**src/rtl/nono_gen_pkg.sv**
```systemverilog
// rtl/nono_gen_pkg.sv - shared types and constants for the generator launcher
package nono_gen_pkg;

    typedef enum logic [1:0] {
        ST_IDLE   = 2'd0,
        ST_LAUNCH = 2'd1,
        ST_WAIT   = 2'd2,
        ST_ABORT  = 2'd3
    } gen_state_t;

    localparam int PIXEL_W_DEFAULT = 12;
    localparam int RUN_COUNT_W     = 8;

endpackage

```
**src/rtl/nono_gen_launcher_btn_debounce.sv**
```systemverilog
// rtl/nono_gen_launcher_btn_debounce.sv - button synchronizer and single-pulse debouncer
module btn_debounce #(
    parameter int DEBOUNCE_CYCLES = 500_000
) (
    input  logic i_clk,
    input  logic i_resetn,
    input  logic i_btn,
    output logic o_press
);
    localparam int CNT_W = $clog2(DEBOUNCE_CYCLES + 1);
    localparam logic [CNT_W-1:0] CNT_MAX = CNT_W'(DEBOUNCE_CYCLES);
    localparam logic [CNT_W-1:0] CNT_ONE = CNT_W'(1);

    logic             r_sync1;
    logic             r_sync2;
    logic [CNT_W-1:0] r_cnt;
    logic             r_press;

    // Counter saturates at CNT_MAX so the pulse fires once per held press.
    always_ff @(posedge i_clk) begin
        if (!i_resetn) begin
            r_sync1 <= 1'b0;
            r_sync2 <= 1'b0;
            r_cnt   <= '0;
            r_press <= 1'b0;
        end else begin
            r_sync1 <= i_btn;
            r_sync2 <= r_sync1;
            r_press <= 1'b0;
            if (!r_sync2) begin
                r_cnt <= '0;
            end else if (r_cnt != CNT_MAX) begin
                r_cnt   <= r_cnt + CNT_ONE;
                r_press <= (r_cnt == CNT_MAX - CNT_ONE);
            end
        end
    end

    assign o_press = r_press;

endmodule

```
**src/rtl/nono_gen_launcher.sv**
```systemverilog
// rtl/nono_gen_launcher.sv - launches the nonogram generator, supervises timeout, captures result
module nono_gen_launcher
    import nono_gen_pkg::*;
#(
    parameter int DEBOUNCE_CYCLES = 500_000,
    parameter int TIMEOUT_CYCLES  = 65_536,
    parameter int PIXEL_W         = PIXEL_W_DEFAULT
) (
    input  logic                   clk_in,
    input  logic                   reset_n_in,
    input  logic                   btn_in,
    input  logic                   gen_done_in,
    input  logic [PIXEL_W-1:0]     gen_pixel_in,
    output logic                   gen_start_out,
    output logic                   gen_reset_out,
    output logic                   busy_out,
    output logic                   result_valid_out,
    output logic [PIXEL_W-1:0]     result_pixel_out,
    output logic                   timeout_out,
    output logic [RUN_COUNT_W-1:0] run_count_out
);
    localparam int WAIT_W = $clog2(TIMEOUT_CYCLES);
    localparam logic [WAIT_W-1:0] WAIT_LAST = WAIT_W'(TIMEOUT_CYCLES - 1);
    localparam logic [WAIT_W-1:0] WAIT_ONE  = WAIT_W'(1);
    localparam logic [RUN_COUNT_W-1:0] RUN_ONE = RUN_COUNT_W'(1);

    gen_state_t             r_state;
    logic                   r_pending;
    logic                   r_done_prev;
    logic [WAIT_W-1:0]      r_wait_cnt;
    logic                   r_gen_start;
    logic                   r_gen_reset;
    logic                   r_busy;
    logic                   r_result_valid;
    logic [PIXEL_W-1:0]     r_result_pixel;
    logic                   r_timeout;
    logic [RUN_COUNT_W-1:0] r_run_count;

    logic w_press;
    logic w_complete;

    btn_debounce #(
        .DEBOUNCE_CYCLES(DEBOUNCE_CYCLES)
    ) u_debounce (
        .i_clk    (clk_in),
        .i_resetn (reset_n_in),
        .i_btn    (btn_in),
        .o_press  (w_press)
    );

    // Only a fresh rising edge of done counts; a level left over from a prior run does not.
    assign w_complete = gen_done_in & ~r_done_prev;

    always_ff @(posedge clk_in) begin
        if (!reset_n_in) begin
            r_state        <= ST_IDLE;
            r_pending      <= 1'b0;
            r_done_prev    <= 1'b0;
            r_wait_cnt     <= '0;
            r_gen_start    <= 1'b0;
            r_gen_reset    <= 1'b1;
            r_busy         <= 1'b0;
            r_result_valid <= 1'b0;
            r_result_pixel <= '0;
            r_timeout      <= 1'b0;
            r_run_count    <= '0;
        end else begin
            r_done_prev    <= gen_done_in;
            r_gen_start    <= 1'b0;
            r_gen_reset    <= 1'b0;
            r_result_valid <= 1'b0;
            if (w_press && r_state != ST_IDLE) begin
                r_pending <= 1'b1;
            end
            case (r_state)
                ST_IDLE: begin
                    if (w_press || r_pending) begin
                        r_state     <= ST_LAUNCH;
                        r_pending   <= 1'b0;
                        r_gen_start <= 1'b1;
                        r_busy      <= 1'b1;
                        r_timeout   <= 1'b0;
                    end
                end
                ST_LAUNCH: begin
                    r_wait_cnt <= '0;
                    r_state    <= ST_WAIT;
                end
                ST_WAIT: begin
                    r_wait_cnt <= r_wait_cnt + WAIT_ONE;
                    if (w_complete) begin
                        r_result_pixel <= gen_pixel_in;
                        r_result_valid <= 1'b1;
                        r_run_count    <= r_run_count + RUN_ONE;
                        r_busy         <= 1'b0;
                        r_state        <= ST_IDLE;
                    end else if (r_wait_cnt == WAIT_LAST) begin
                        r_gen_reset <= 1'b1;
                        r_timeout   <= 1'b1;
                        r_state     <= ST_ABORT;
                    end
                end
                ST_ABORT: begin
                    r_busy  <= 1'b0;
                    r_state <= ST_IDLE;
                end
                default: r_state <= ST_IDLE;
            endcase
        end
    end

    assign gen_start_out    = r_gen_start;
    assign gen_reset_out    = r_gen_reset;
    assign busy_out         = r_busy;
    assign result_valid_out = r_result_valid;
    assign result_pixel_out = r_result_pixel;
    assign timeout_out      = r_timeout;
    assign run_count_out    = r_run_count;

endmodule

```
**config.mk**
```make
export PLATFORM = asap7
export DESIGN_NAME = nono_gen_launcher
export DESIGN_NICKNAME = d
export VERILOG_FILES = /design/src/rtl/nono_gen_pkg.sv /design/src/rtl/nono_gen_launcher_btn_debounce.sv /design/src/rtl/nono_gen_launcher.sv
export SDC_FILE = /design/constraint.sdc
export NUM_CORES = 1
export LEC_CHECK = 0
export ABC_AREA = 1
export BUFFER_PORTS_ARGS = -buffer_cell BUFx4_ASAP7_75t_R
export CAP_MARGIN = 30
export CORE_MARGIN = 1
export CORE_UTILIZATION = 50
export CORNER = TC
export DETAILED_ROUTE_END_ITERATION = 7
export HOLD_SLACK_MARGIN = 3.0
export PLACE_DENSITY = 0.72
export SYNTH_ARGS = -nofsm -noshare
export SYNTH_HDL_FRONTEND = slang
export SYNTH_SLANG_ARGS = --single-unit
```
**constraint.sdc**
```tcl
# times in ps, capacitances in fF
create_clock -name clk_in -period 630 [get_ports clk_in]
set_input_delay 63 -clock clk_in [delete_from_list [all_inputs] [get_ports clk_in]]
set_output_delay 63 -clock clk_in [all_outputs]
set_load 2 [all_outputs]
```
==> out/metrics.yaml, run 1 <==
outcome:
  outcome: "completed"
worst_setup_path:
  cpPeakStageDelay_ps: 71
  worst-path-max-fanout: 17
  cp-startpoint: "r_state[0]"
  worstPathArrival_ps: 391
  crit_type: "reg -> reg"
  cp_data_required_time_ps: 682
  end_kind: "flip-flop"
  slowest_stage: "DFFHQNx1"
  crit_path_cell_trace: "INVx2, NOR2x1, NAND2x2, INVx2, NAND2x1, NAND2x1, AND3x1"
  rr_startpoint: "r_state[0]"
  cp-start-kind: "flip-flop"
sta:
  setup_slack_ps: 291
  fmax_mhz: 2950
  finalSetupTns_ps: 0
  relSlewSlack_pct: 62.6
  slew_viol_final: 0
  tightest_slew_ps: 120
  final-hold-violation-count: 0
  post-route-period-util_pct: 53.7
  layout_min_cycle_time_ps: 339
  skew_ps: 6.75
  final-setup-viol-count: 0
  grt_setup_unrepaired: "no"
placement:
  dp_hpwl_um: 556
  place_ws_ps: 229
  io_buffers: 40
  gp_congestion: 0.522
layout:
  diodes: 0
  drive_above_1_share_pct: 27.6
  fin_nets: 445
  final_util_pct: 60.0
  layout_commonest_cell: "INVx1"
  final_cell_mix: "69 x INVx1, 67 x DFFHQNx1, 48 x NOR2x1"
  syn2layout_area_growth_pct: 16.1
cts:
  numCtsBuffers: 9
  clk_latency_ps: 65
  clockBufferDepth: 2
  cts_root_buf: "BUFx2"
  clock_sinks: 67
  postCtsSetupBuffers: 0
  cts_tree: "done"
  cts_resized: 0
  postCtsHoldBufs: 0
  htree_levels: 3
  clk_pin_slew_ps: 33
floorplan:
  io_pins: 41
  die_h_um: 11.7
  die_w_um: 11.7
  initial_core_util_pct: 51.7
  fp.dieArea_sq_um: 137
  num_rows: 35
  core_sq_um: 91.3
synth:
  ys_types: 29
  yosys_warnings: 1
  synth_area_sq_um: 47.2
  syn_area_per_cell_sq_um: 0.122
  synth_fp_nets: 403
  synth.ff_latch_count: 67
  netlist_instances: 387
  ys_seq_area_share_pct: 41.4
drt:
  drtAntennaViolNets: 0
  vias_per_cell: 6.11
  drt_iter0_markers: 83
  drc: 0
  first_pass_iters: 3
  dr_total_vias: 3079
  wl_per_cell_um: 1.45
  wl_um: 730
worst_hold_path:
  min_path_type: "in -> reg"
  hp-start: "btn_in"
global_route:
  grt_pass1_wl_mm: 1.27
  grt_max_degree: 39
  gr-usage-all-layers_pct: 7.09
  grt_pass1_vias: 3052
  gr-total-overflow: 0
power:
  internal_power_uw: 196
  pwr-share-comb_pct: 3.5
  ir_drop_uv: 1790
  seq_power_share_pct: 51.2
  power_density_nw_per_um2: 4460
  power_leakage_uw: 0.0507
  p_switching_uw: 48.7
  pwr-share-clk_pct: 45.3
  sw_frac_of_total_pct: 19.9
run:
  maxCapViolCount: 0
[critical path: cells and delay by family, from the launching register on]
kind	cells	cell delay, ps
flops	1	71
buf+inv	2	74
simple gates	5	177
[power by group through the flow]
stage | Combinational (uW) | Clock [uW] | Sequential (uW)
floorplan | 5.75 | 0 | 131
global placement | 8.51 | 0 | 131
detailed placement | 8.54 | 0 | 131
CTS | 8.56 | 112 | 125
global route | 8.94 | 117 | 125
finish | 8.49 | 111 | 125
[cell usage after synthesis (all sizes together)]
master	n	share of area [%]
OR3	7	1.3
OR2	1	0.19
AO22	1	0.28
XOR2	1	0.34
AOI22	4	1.2
OR5	1	0.25
OR4	1	0.22
DFFHQN	67	41
AOI211	3	1.1
NOR3	4	1.4
AND3	23	4.3
OA21	37	8.0
AND4	4	0.86
INV	74	7.1
NAND2	43	8.3
OAI21	10	2.5
AO21	17	3.1
NOR2	52	10
OA211	1	0.25
AND2	12	2.2
NAND3	3	1.0
BUF	9	1.6
AOI21	12	3.0
[path summary, 6_finish.rpt]
check                        to  slack [ps]  cells after the start
min          u_debounce.r_sync1          21                      2
max            run_count_out[3]         291                      7
max reg2reg    run_count_out[3]         291                      7
min reg2reg  u_debounce.r_sync2          49                      1
[cells by family after synthesis]
| kind of cell | share of synthesized area (%) |
|---|---|
| DFF | 41.4 |
| and+or+nand+nor | 30.1 |
| AOI/OAI and AO/OA | 19.4 |
| buffers and inverters | 8.73 |
| xor gates and xnor gates | 0.340 |
[layout make-up]
class                   count  area (sq um)
multi-input cells         237          23.6
fillers                   532          36.5
flip-flops and latches     67          19.5
clock buffers              16          2.25
inverters                  74          3.37
repair buffers             40          4.08
well taps                  70          2.04
[sequential cells by signal, summed over array words and instances, names as in the netlist]
register and flops:
r_pending 1, gen_start_out 1, r_done_prev 1, u_debounce.r_sync2 1, u_debounce.r_sync1 1, r_wait_cnt 16
timeout_out 1, u_debounce.o_press 1, u_debounce.r_cnt 19, busy_out 1, r_state 2, result_pixel_out 12
run_count_out 8, result_valid_out 1, gen_reset_out 1
[through the flow]
step	std cells	power, uW	area [sq um]	hold slack, ps
5_1_grt	504	251	54.9	13.5
3_5_place_dp	488	139	52.6	50.3
3_3_place_gp	488	139	52.6	50.5
4_1_cts	504	246	54.9	20.0
6_report	504	244	54.9	21.2
2_1_floorplan	387	137	47.2	48.9
[layer usage]
| metal | vias up | wire length (um) | share of wire, % | global-route usage, % |
|---|---|---|---|---|
| M7 | - | 0 | 0 | 0 |
| M6 | 0 | 0 | 0 | 0 |
| M5 | 0 | 39 | 5.3 | 3.56 |
| M4 | 48 | 49 | 6.7 | 2.03 |
| M3 | 149 | 334 | 46 | 12.9 |
| M2 | 1573 | 306 | 42 | 16.4 |
| M1 | 1309 | - | - | - |
(Power assumes the default switching activity.)
==> run 2: changes to the inputs <==
- ABC_AREA: 1 -> 0
- PLACE_DENSITY: 0.72 -> 0.75
- clock period: 630 -> 300 ps (I/O delays scaled with it)
==> run 2 against run 1 <==
Compared with the run above: combinational power rose by 91%; clock skew fell by 1.2 ps; synthesized area fell by 6.0%; final cell count fell by 7.9%; critical endpoint is now r_wait_cnt[10]; highest routed layer unchanged.
==> out/metrics.yaml, run 2 <==
synth:
  yosys.area.top_type: "DFFHQNx1"
  synth-xor-area-share_pct: 2.17  # +1.8 points
  yosys.area_share.simple_pct: 29.4  # -0.75 points
  ys.flop_type: "DFFHQNx1"
  synth_area_sq_um: 44.4  # -6.0%
  ys_types: 29  # unchanged
  ys_seq_area_share_pct: 44.0  # +2.6 points
  netlist_instances: 343  # -11%
  synth_fp_nets: 359  # -11%
  synth_fa_ha_area_share_pct: 0  # unchanged
  synth.top_cell.area_share_pct: 44.0  # +2.6 points
  synth_area_leaders: "DFFHQNx1 44%, OA211x2 6.8%, AND3x1 5.5%, INVx1 4.9%, OR2x2 4.3%"
  synth.ff_latch_count: 67  # unchanged
  yosys_warnings: 1  # unchanged
  synthArstFlopShare_pct: 0  # unchanged
  synth_compound_area_share_pct: 16.7  # -2.8 points
  synth_comb_area_leader: "simple AND/OR/NAND/NOR gates"
  post-synth-top-count-cell: "DFFHQNx1"
  synthTopCellsByCount: "67 x DFFHQNx1, 50 x INVx1, 28 x AND3x1"
  syn_area_per_cell_sq_um: 0.130  # +6.1%
worst_hold_path:
  hp-start: "reset_n_in"
  min_path_type: "in -> reg"
sta:
  final-setup-viol-count: 0  # unchanged
  finalSetupTns_ps: 0  # unchanged
  slew_viol_final: 0  # unchanged
  final-hold-violation-count: 0  # unchanged
  post-route-period-util_pct: 96.4  # +43 points
  layout_min_cycle_time_ps: 289  # -49.4 ps
  fmax_mhz: 3460  # +17%
  grt_setup_unrepaired: "no"
  skew_ps: 5.54  # -1.21 ps
  tightest_slew_ps: 101  # -18.5 ps
  holdWs_ps: 24.2  # +2.96 ps
  relSlewSlack_pct: 68.3  # +5.8 points
layout:
  diodes: 0  # unchanged
  layout_commonest_cell: "DFFHQNx1"
  syn2layout_area_growth_pct: 16.5
  fin_nets: 409  # -8.1%
  top_register: "u_debounce.r_cnt"
  largest_reg_flops: 19  # unchanged
  drive_above_1_share_pct: 38.4  # +11 points
  final_cell_mix: "67 x DFFHQNx1, 50 x INVx1, 40 x BUFx4"
drt:
  vias_per_cell: 6.65  # +8.8%
  wl_um: 738  # +1.1%
  drc: 0  # unchanged
  drtAntennaViolNets: 0  # unchanged
  dr_total_vias: 3085  # +0.19%
  wl_per_cell_um: 1.59  # +9.8%
  first_pass_iters: 4  # +1
  drt_iter0_markers: 74  # -11%
floorplan:
  num_rows: 34  # -2.9%
  io_pins: 41  # unchanged
  initial_core_util_pct: 51.5  # -0.21 points
  die_h_um: 11.4  # -2.5%
  core_sq_um: 86.3  # -5.6%
  fp.dieArea_sq_um: 131  # -5.0%
  die_w_um: 11.4  # -2.5%
worst_setup_path:
  worstPathArrival_ps: 349  # -42 ps
  cp_data_required_time_ps: 360  # -322 ps
  cp-startpoint: "r_wait_cnt[1]"
  crit_type: "reg -> reg"
  rr_startpoint: "r_wait_cnt[1]"
  end_kind: "flip-flop"
  cp-start-kind: "flip-flop"
  worst-path-max-fanout: 12  # -5
power:
  power_leakage_uw: 0.0517  # +1.9%
  power_density_nw_per_um2: 8440  # +89%
  ir_drop_uv: 2790  # +55%
cts:
  numCtsBuffers: 9  # unchanged
  clk_latency_ps: 63  # -2 ps
  postCtsSetupBuffers: 0  # unchanged
  clk_pin_slew_ps: 33  # about the same
  cts_root_buf: "BUFx2"
  cts_resized: 0  # unchanged
  clockBufferDepth: 2  # unchanged
  clock_sinks: 67  # unchanged
  cts_tree: "done"
  htree_levels: 3  # unchanged
global_route:
  gr-usage-all-layers_pct: 7.03  # -0.060 points
  grt_pass1_vias: 2865  # -6.1%
  grt_pass1_wl_mm: 1.23  # -2.9%
  gr-total-overflow: 0  # unchanged
  grt_max_degree: 35  # -10%
run:
  maxCapViolCount: 0  # unchanged
placement:
  gp_congestion: 0.480  # -8.0%
  io_buffers: 40  # unchanged
  dp_hpwl_um: 526  # -5.4%
outcome:
  outcome: "completed"
## run 2: critical path: stages (launching register included)
cell and delay, ps:
DFFHQNx1 71, OR5x1 58, OR4x1 79, OA211x2 52, OA21x2 24
## run 2: final cells by class
type	count	area, sq um
Inverter	50	2.19
Timing Repair Buffer	55	5.32
Tap cell	68	1.98
Fill cell	445	34.5
Sequential cell	67	19.5
Clock buffer	13	1.25
Clock inverter	1	0.0729
Multi-Input combinational cell	210	21.4
## run 2: cell families (layout without fill, tap and decap cells)
kind of cell | count (synthesis) | in the layout
buffers and inverters | 66 | 119
and+or+nand+nor | 140 | 140
xor gates and xnor gates | 6 | 6
DFF | 67 | 67
AOI/OAI and AO/OA | 64 | 64
## run 2: report_power, final
group          internal (uW)  leakage [uW]  total (uW)  switching, uW
Clock                   68.4       0.00151         156           87.2
Sequential               264        0.0147         265           1.17
Combinational           8.85        0.0355        16.2           7.35
## run 2: path summary, 6_finish.rpt
kind / depth (start not counted) / end / slack (ps)
hold / removal: 3 / gen_reset_out / 24
hold reg to reg: 1 / u_debounce.r_sync2 / 50
setup reg to reg: 4 / r_wait_cnt[10] / 11
setup / recovery: 4 / r_wait_cnt[10] / 11
## run 2: what timing repair did
| item | in CTS | in global routing |
|---|---|---|
| endpoints found under the setup margin | 0 | 0 |
| endpoints found under the hold margin | 2 | 3 |
| hold buffers | 2 | 3 |
## run 2: through the flow
step | std cells | setup slack, ps | util (%) | instance area (sq um) | total power, uW
global placement | 445 | 21.6 | 58.1 | 50.1 | 292
global route | 464 | 4.54 | 60.0 | 51.8 | 448
detailed placement | 445 | 19.3 | 58.1 | 50.1 | 292
finish | 464 | 10.9 | 60.0 | 51.8 | 437
floorplan | 343 | 32.6 | - | 44.4 | 285
CTS | 461 | 12.9 | 59.8 | 51.6 | 439
## run 2: metal layers
metal | up-vias | GRT usage, % | routed length (um)
M7 | - | 0 | 0
M6 | 0 | 0 | 0
M5 | 0 | 2.92 | 36
M4 | 47 | 2.16 | 43
M3 | 139 | 14.0 | 367
M2 | 1618 | 15.3 | 291
M1 | 1281 | - | -
==> run 3: changes to the inputs <==
- CORE_MARGIN: 1 -> 3
- CORE_UTILIZATION: 50 -> 58
- PLACE_DENSITY: 0.75 -> 0.82
- clock period: 300 -> 320 ps (I/O delays scaled with it)
==> run 3 against run 2 <==
Compared with the run above: utilization increased by 10 points; design area decreased by 1.6%; sequential cell count unchanged; critical path depth unchanged; final cell count decreased by 2.8%; critical path type unchanged; largest cell class unchanged.
==> out/metrics.yaml, run 3 (synthesized netlist as in run 2, its figures left out) <==
outcome:
  outcome: "completed"
drt:
  route.layer.m2.wl_um: 367  # +26%
  dr_wl_m3_um: 337  # -8.2%
  drc: 0  # unchanged
  wl_m4_um: 114  # +170%
  wl_um: 833  # +13%
  first_pass_iters: 3  # -1
  drtAntennaViolNets: 0  # unchanged
  top_layer: "M5"
  drt_iter0_markers: 70  # -5.4%
  wl_per_cell_um: 1.85  # +16%
  vias_per_cell: 6.82  # +2.5%
  dr_total_vias: 3075  # -0.32%
sta:
  skew_ps: 6.58  # +1.04 ps
  layout_min_cycle_time_ps: 296  # +6.61 ps
  finalSetupTns_ps: 0  # unchanged
  fmax_mhz: 3380  # -2.2%
  tightest_slew_ps: 109  # +7.77 ps
  final-setup-viol-count: 0  # unchanged
  final-hold-violation-count: 0  # unchanged
  post-route-period-util_pct: 92.4  # -4.0 points
  slew_viol_final: 0  # unchanged
  relSlewSlack_pct: 65.9  # -2.4 points
  grt_setup_unrepaired: "no"
layout:
  fin_nets: 401  # -2.0%
  diodes: 0  # unchanged
  final_cell_mix: "67 x DFFHQNx1, 50 x INVx1, 40 x BUFx4"
  top_register: "u_debounce.r_cnt"
  syn2layout_area_growth_pct: 14.6
  drive_above_1_share_pct: 37.3  # -1.1 points
  final_util_pct: 70.0  # +10 points
  largest_reg_flops: 19  # unchanged
  layout_commonest_cell: "DFFHQNx1"
power:
  pwr-share-clk_pct: 35.0  # -0.6 points
  sw_frac_of_total_pct: 22.2  # +0.25 points
  ir_drop_uv: 2580  # -7.3%
  seq_power_share_pct: 61.5  # +0.8 points
  power_leakage_uw: 0.0503  # -2.6%
  power_density_nw_per_um2: 7940  # -5.9%
  p_switching_uw: 89.6  # -6.3%
  internal_power_uw: 315  # -7.7%
  power_uw: 404  # -7.4%
  pwr-share-comb_pct: 3.6  # about the same
floorplan:
  core_sq_um: 72.8  # -16%
  io_pins: 41  # unchanged
  fp.dieArea_sq_um: 218  # +67%
  initial_core_util_pct: 61.0  # +9.5 points
  num_rows: 31  # -8.8%
  die_h_um: 14.8  # +29%
  die_w_um: 14.8  # +29%
placement:
  io_buffers: 40  # unchanged
  gp_congestion: 0.544  # +13%
  dp_hpwl_um: 621  # +18%
worst_setup_path:
  reg2reg_setup_slack_ps: 24  # +13 ps
  critical_path_buf_inv_count: 0  # unchanged
  slowest_stage: "OR4x1"
  cp_data_required_time_ps: 380  # +20 ps
  end_kind: "flip-flop"
  worst-path-max-fanout: 12  # unchanged
  crit_path_cell_trace: "OR5x1, OR4x1, OA211x2, OA21x2"
  path_delay_family: "simple AND/OR/NAND/NOR gates"
  worstPathArrival_ps: 356  # +7 ps
  cp-start-kind: "flip-flop"
  crit_type: "reg -> reg"
  cpPeakStageDelay_ps: 80  # about the same
global_route:
  grt_pass1_wl_mm: 1.34  # +8.9%
  grt_max_degree: 30  # -14%
  gr-total-overflow: 0  # unchanged
  gr-usage-all-layers_pct: 4.69  # -2.3 points
  grt_pass1_vias: 2766  # -3.5%
cts:
  cts_tree: "done"
  cts_resized: 0  # unchanged
  numCtsBuffers: 9  # unchanged
  cts_root_buf: "BUFx2"
  clk_latency_ps: 62  # about the same
  htree_levels: 3  # unchanged
  clock_sinks: 67  # unchanged
  clk_pin_slew_ps: 32  # about the same
  clockBufferDepth: 2  # unchanged
run:
  maxCapViolCount: 0  # unchanged
worst_hold_path:
  min_path_type: "in -> reg"
## run 3: cell count changes in the layout (fill, tap and decap cells not counted), sizes merged
| cell | change |
|---|---|
| BUF | -7 |
## run 3: worst paths after layout
check | startpoint | to | cells past startpoint
min | btn_in | u_debounce.r_sync1 | 3
max reg2reg | r_wait_cnt[0] | r_wait_cnt[10] | 4
min reg2reg | u_debounce.r_sync1 | u_debounce.r_sync2 | 1
max | r_wait_cnt[0] | r_wait_cnt[10] | 4
## run 3: power groups by stage
stage | Clock, uW | Sequential (uW) | Combinational, uW
3_3_place_gp | 0 | 260 | 13.9
2_1_floorplan | 0 | 259 | 8.10
3_5_place_dp | 0 | 260 | 14.0
6_report | 141 | 249 | 14.4
5_1_grt | 150 | 248 | 15.0
4_1_cts | 143 | 249 | 14.4
## run 3: worst reg2reg max path, stage delays in order (launching register included)
cell,delay [ps]
DFFHQNx1,78
OR5x1,59
OR4x1,80
OA211x2,53
OA21x2,24
## run 3: per-layer routing
metal | vias up | global-route usage [%]
M3 | 161 | 7.52
M5 | 0 | 1.23
M2 | 1632 | 11.6
M1 | 1266 | -
M6 | 0 | 0
M4 | 16 | 2.72
M7 | - | 0
## run 3: what timing repair did
item                      CTS  global route
hold endpoints to repair    2             0
hold buffers                2             0
setup buffers               0             0
## run 3: through the flow
stage               cell area (sq um)  instances  hold WS [ps]  worst slack, ps
floorplan                        44.4        343          38.0             52.6
global placement                 49.5        434          49.6             35.3
detailed placement               49.5        434          49.5             31.2
CTS                              50.9        451          8.88             25.8
global route                     50.9        451          6.21             17.8
finish                           50.9        451          10.9             24.2
## run 3: layout make-up
type | count | area, sq um
Fill cell | 397 | 21.8
Multi-Input combinational cell | 210 | 21.4
Sequential cell | 67 | 19.5
Timing Repair Buffer | 47 | 4.67
Inverter | 50 | 2.19
Tap cell | 62 | 1.81
Clock buffer | 14 | 1.24
Clock inverter | 1 | 0.0729
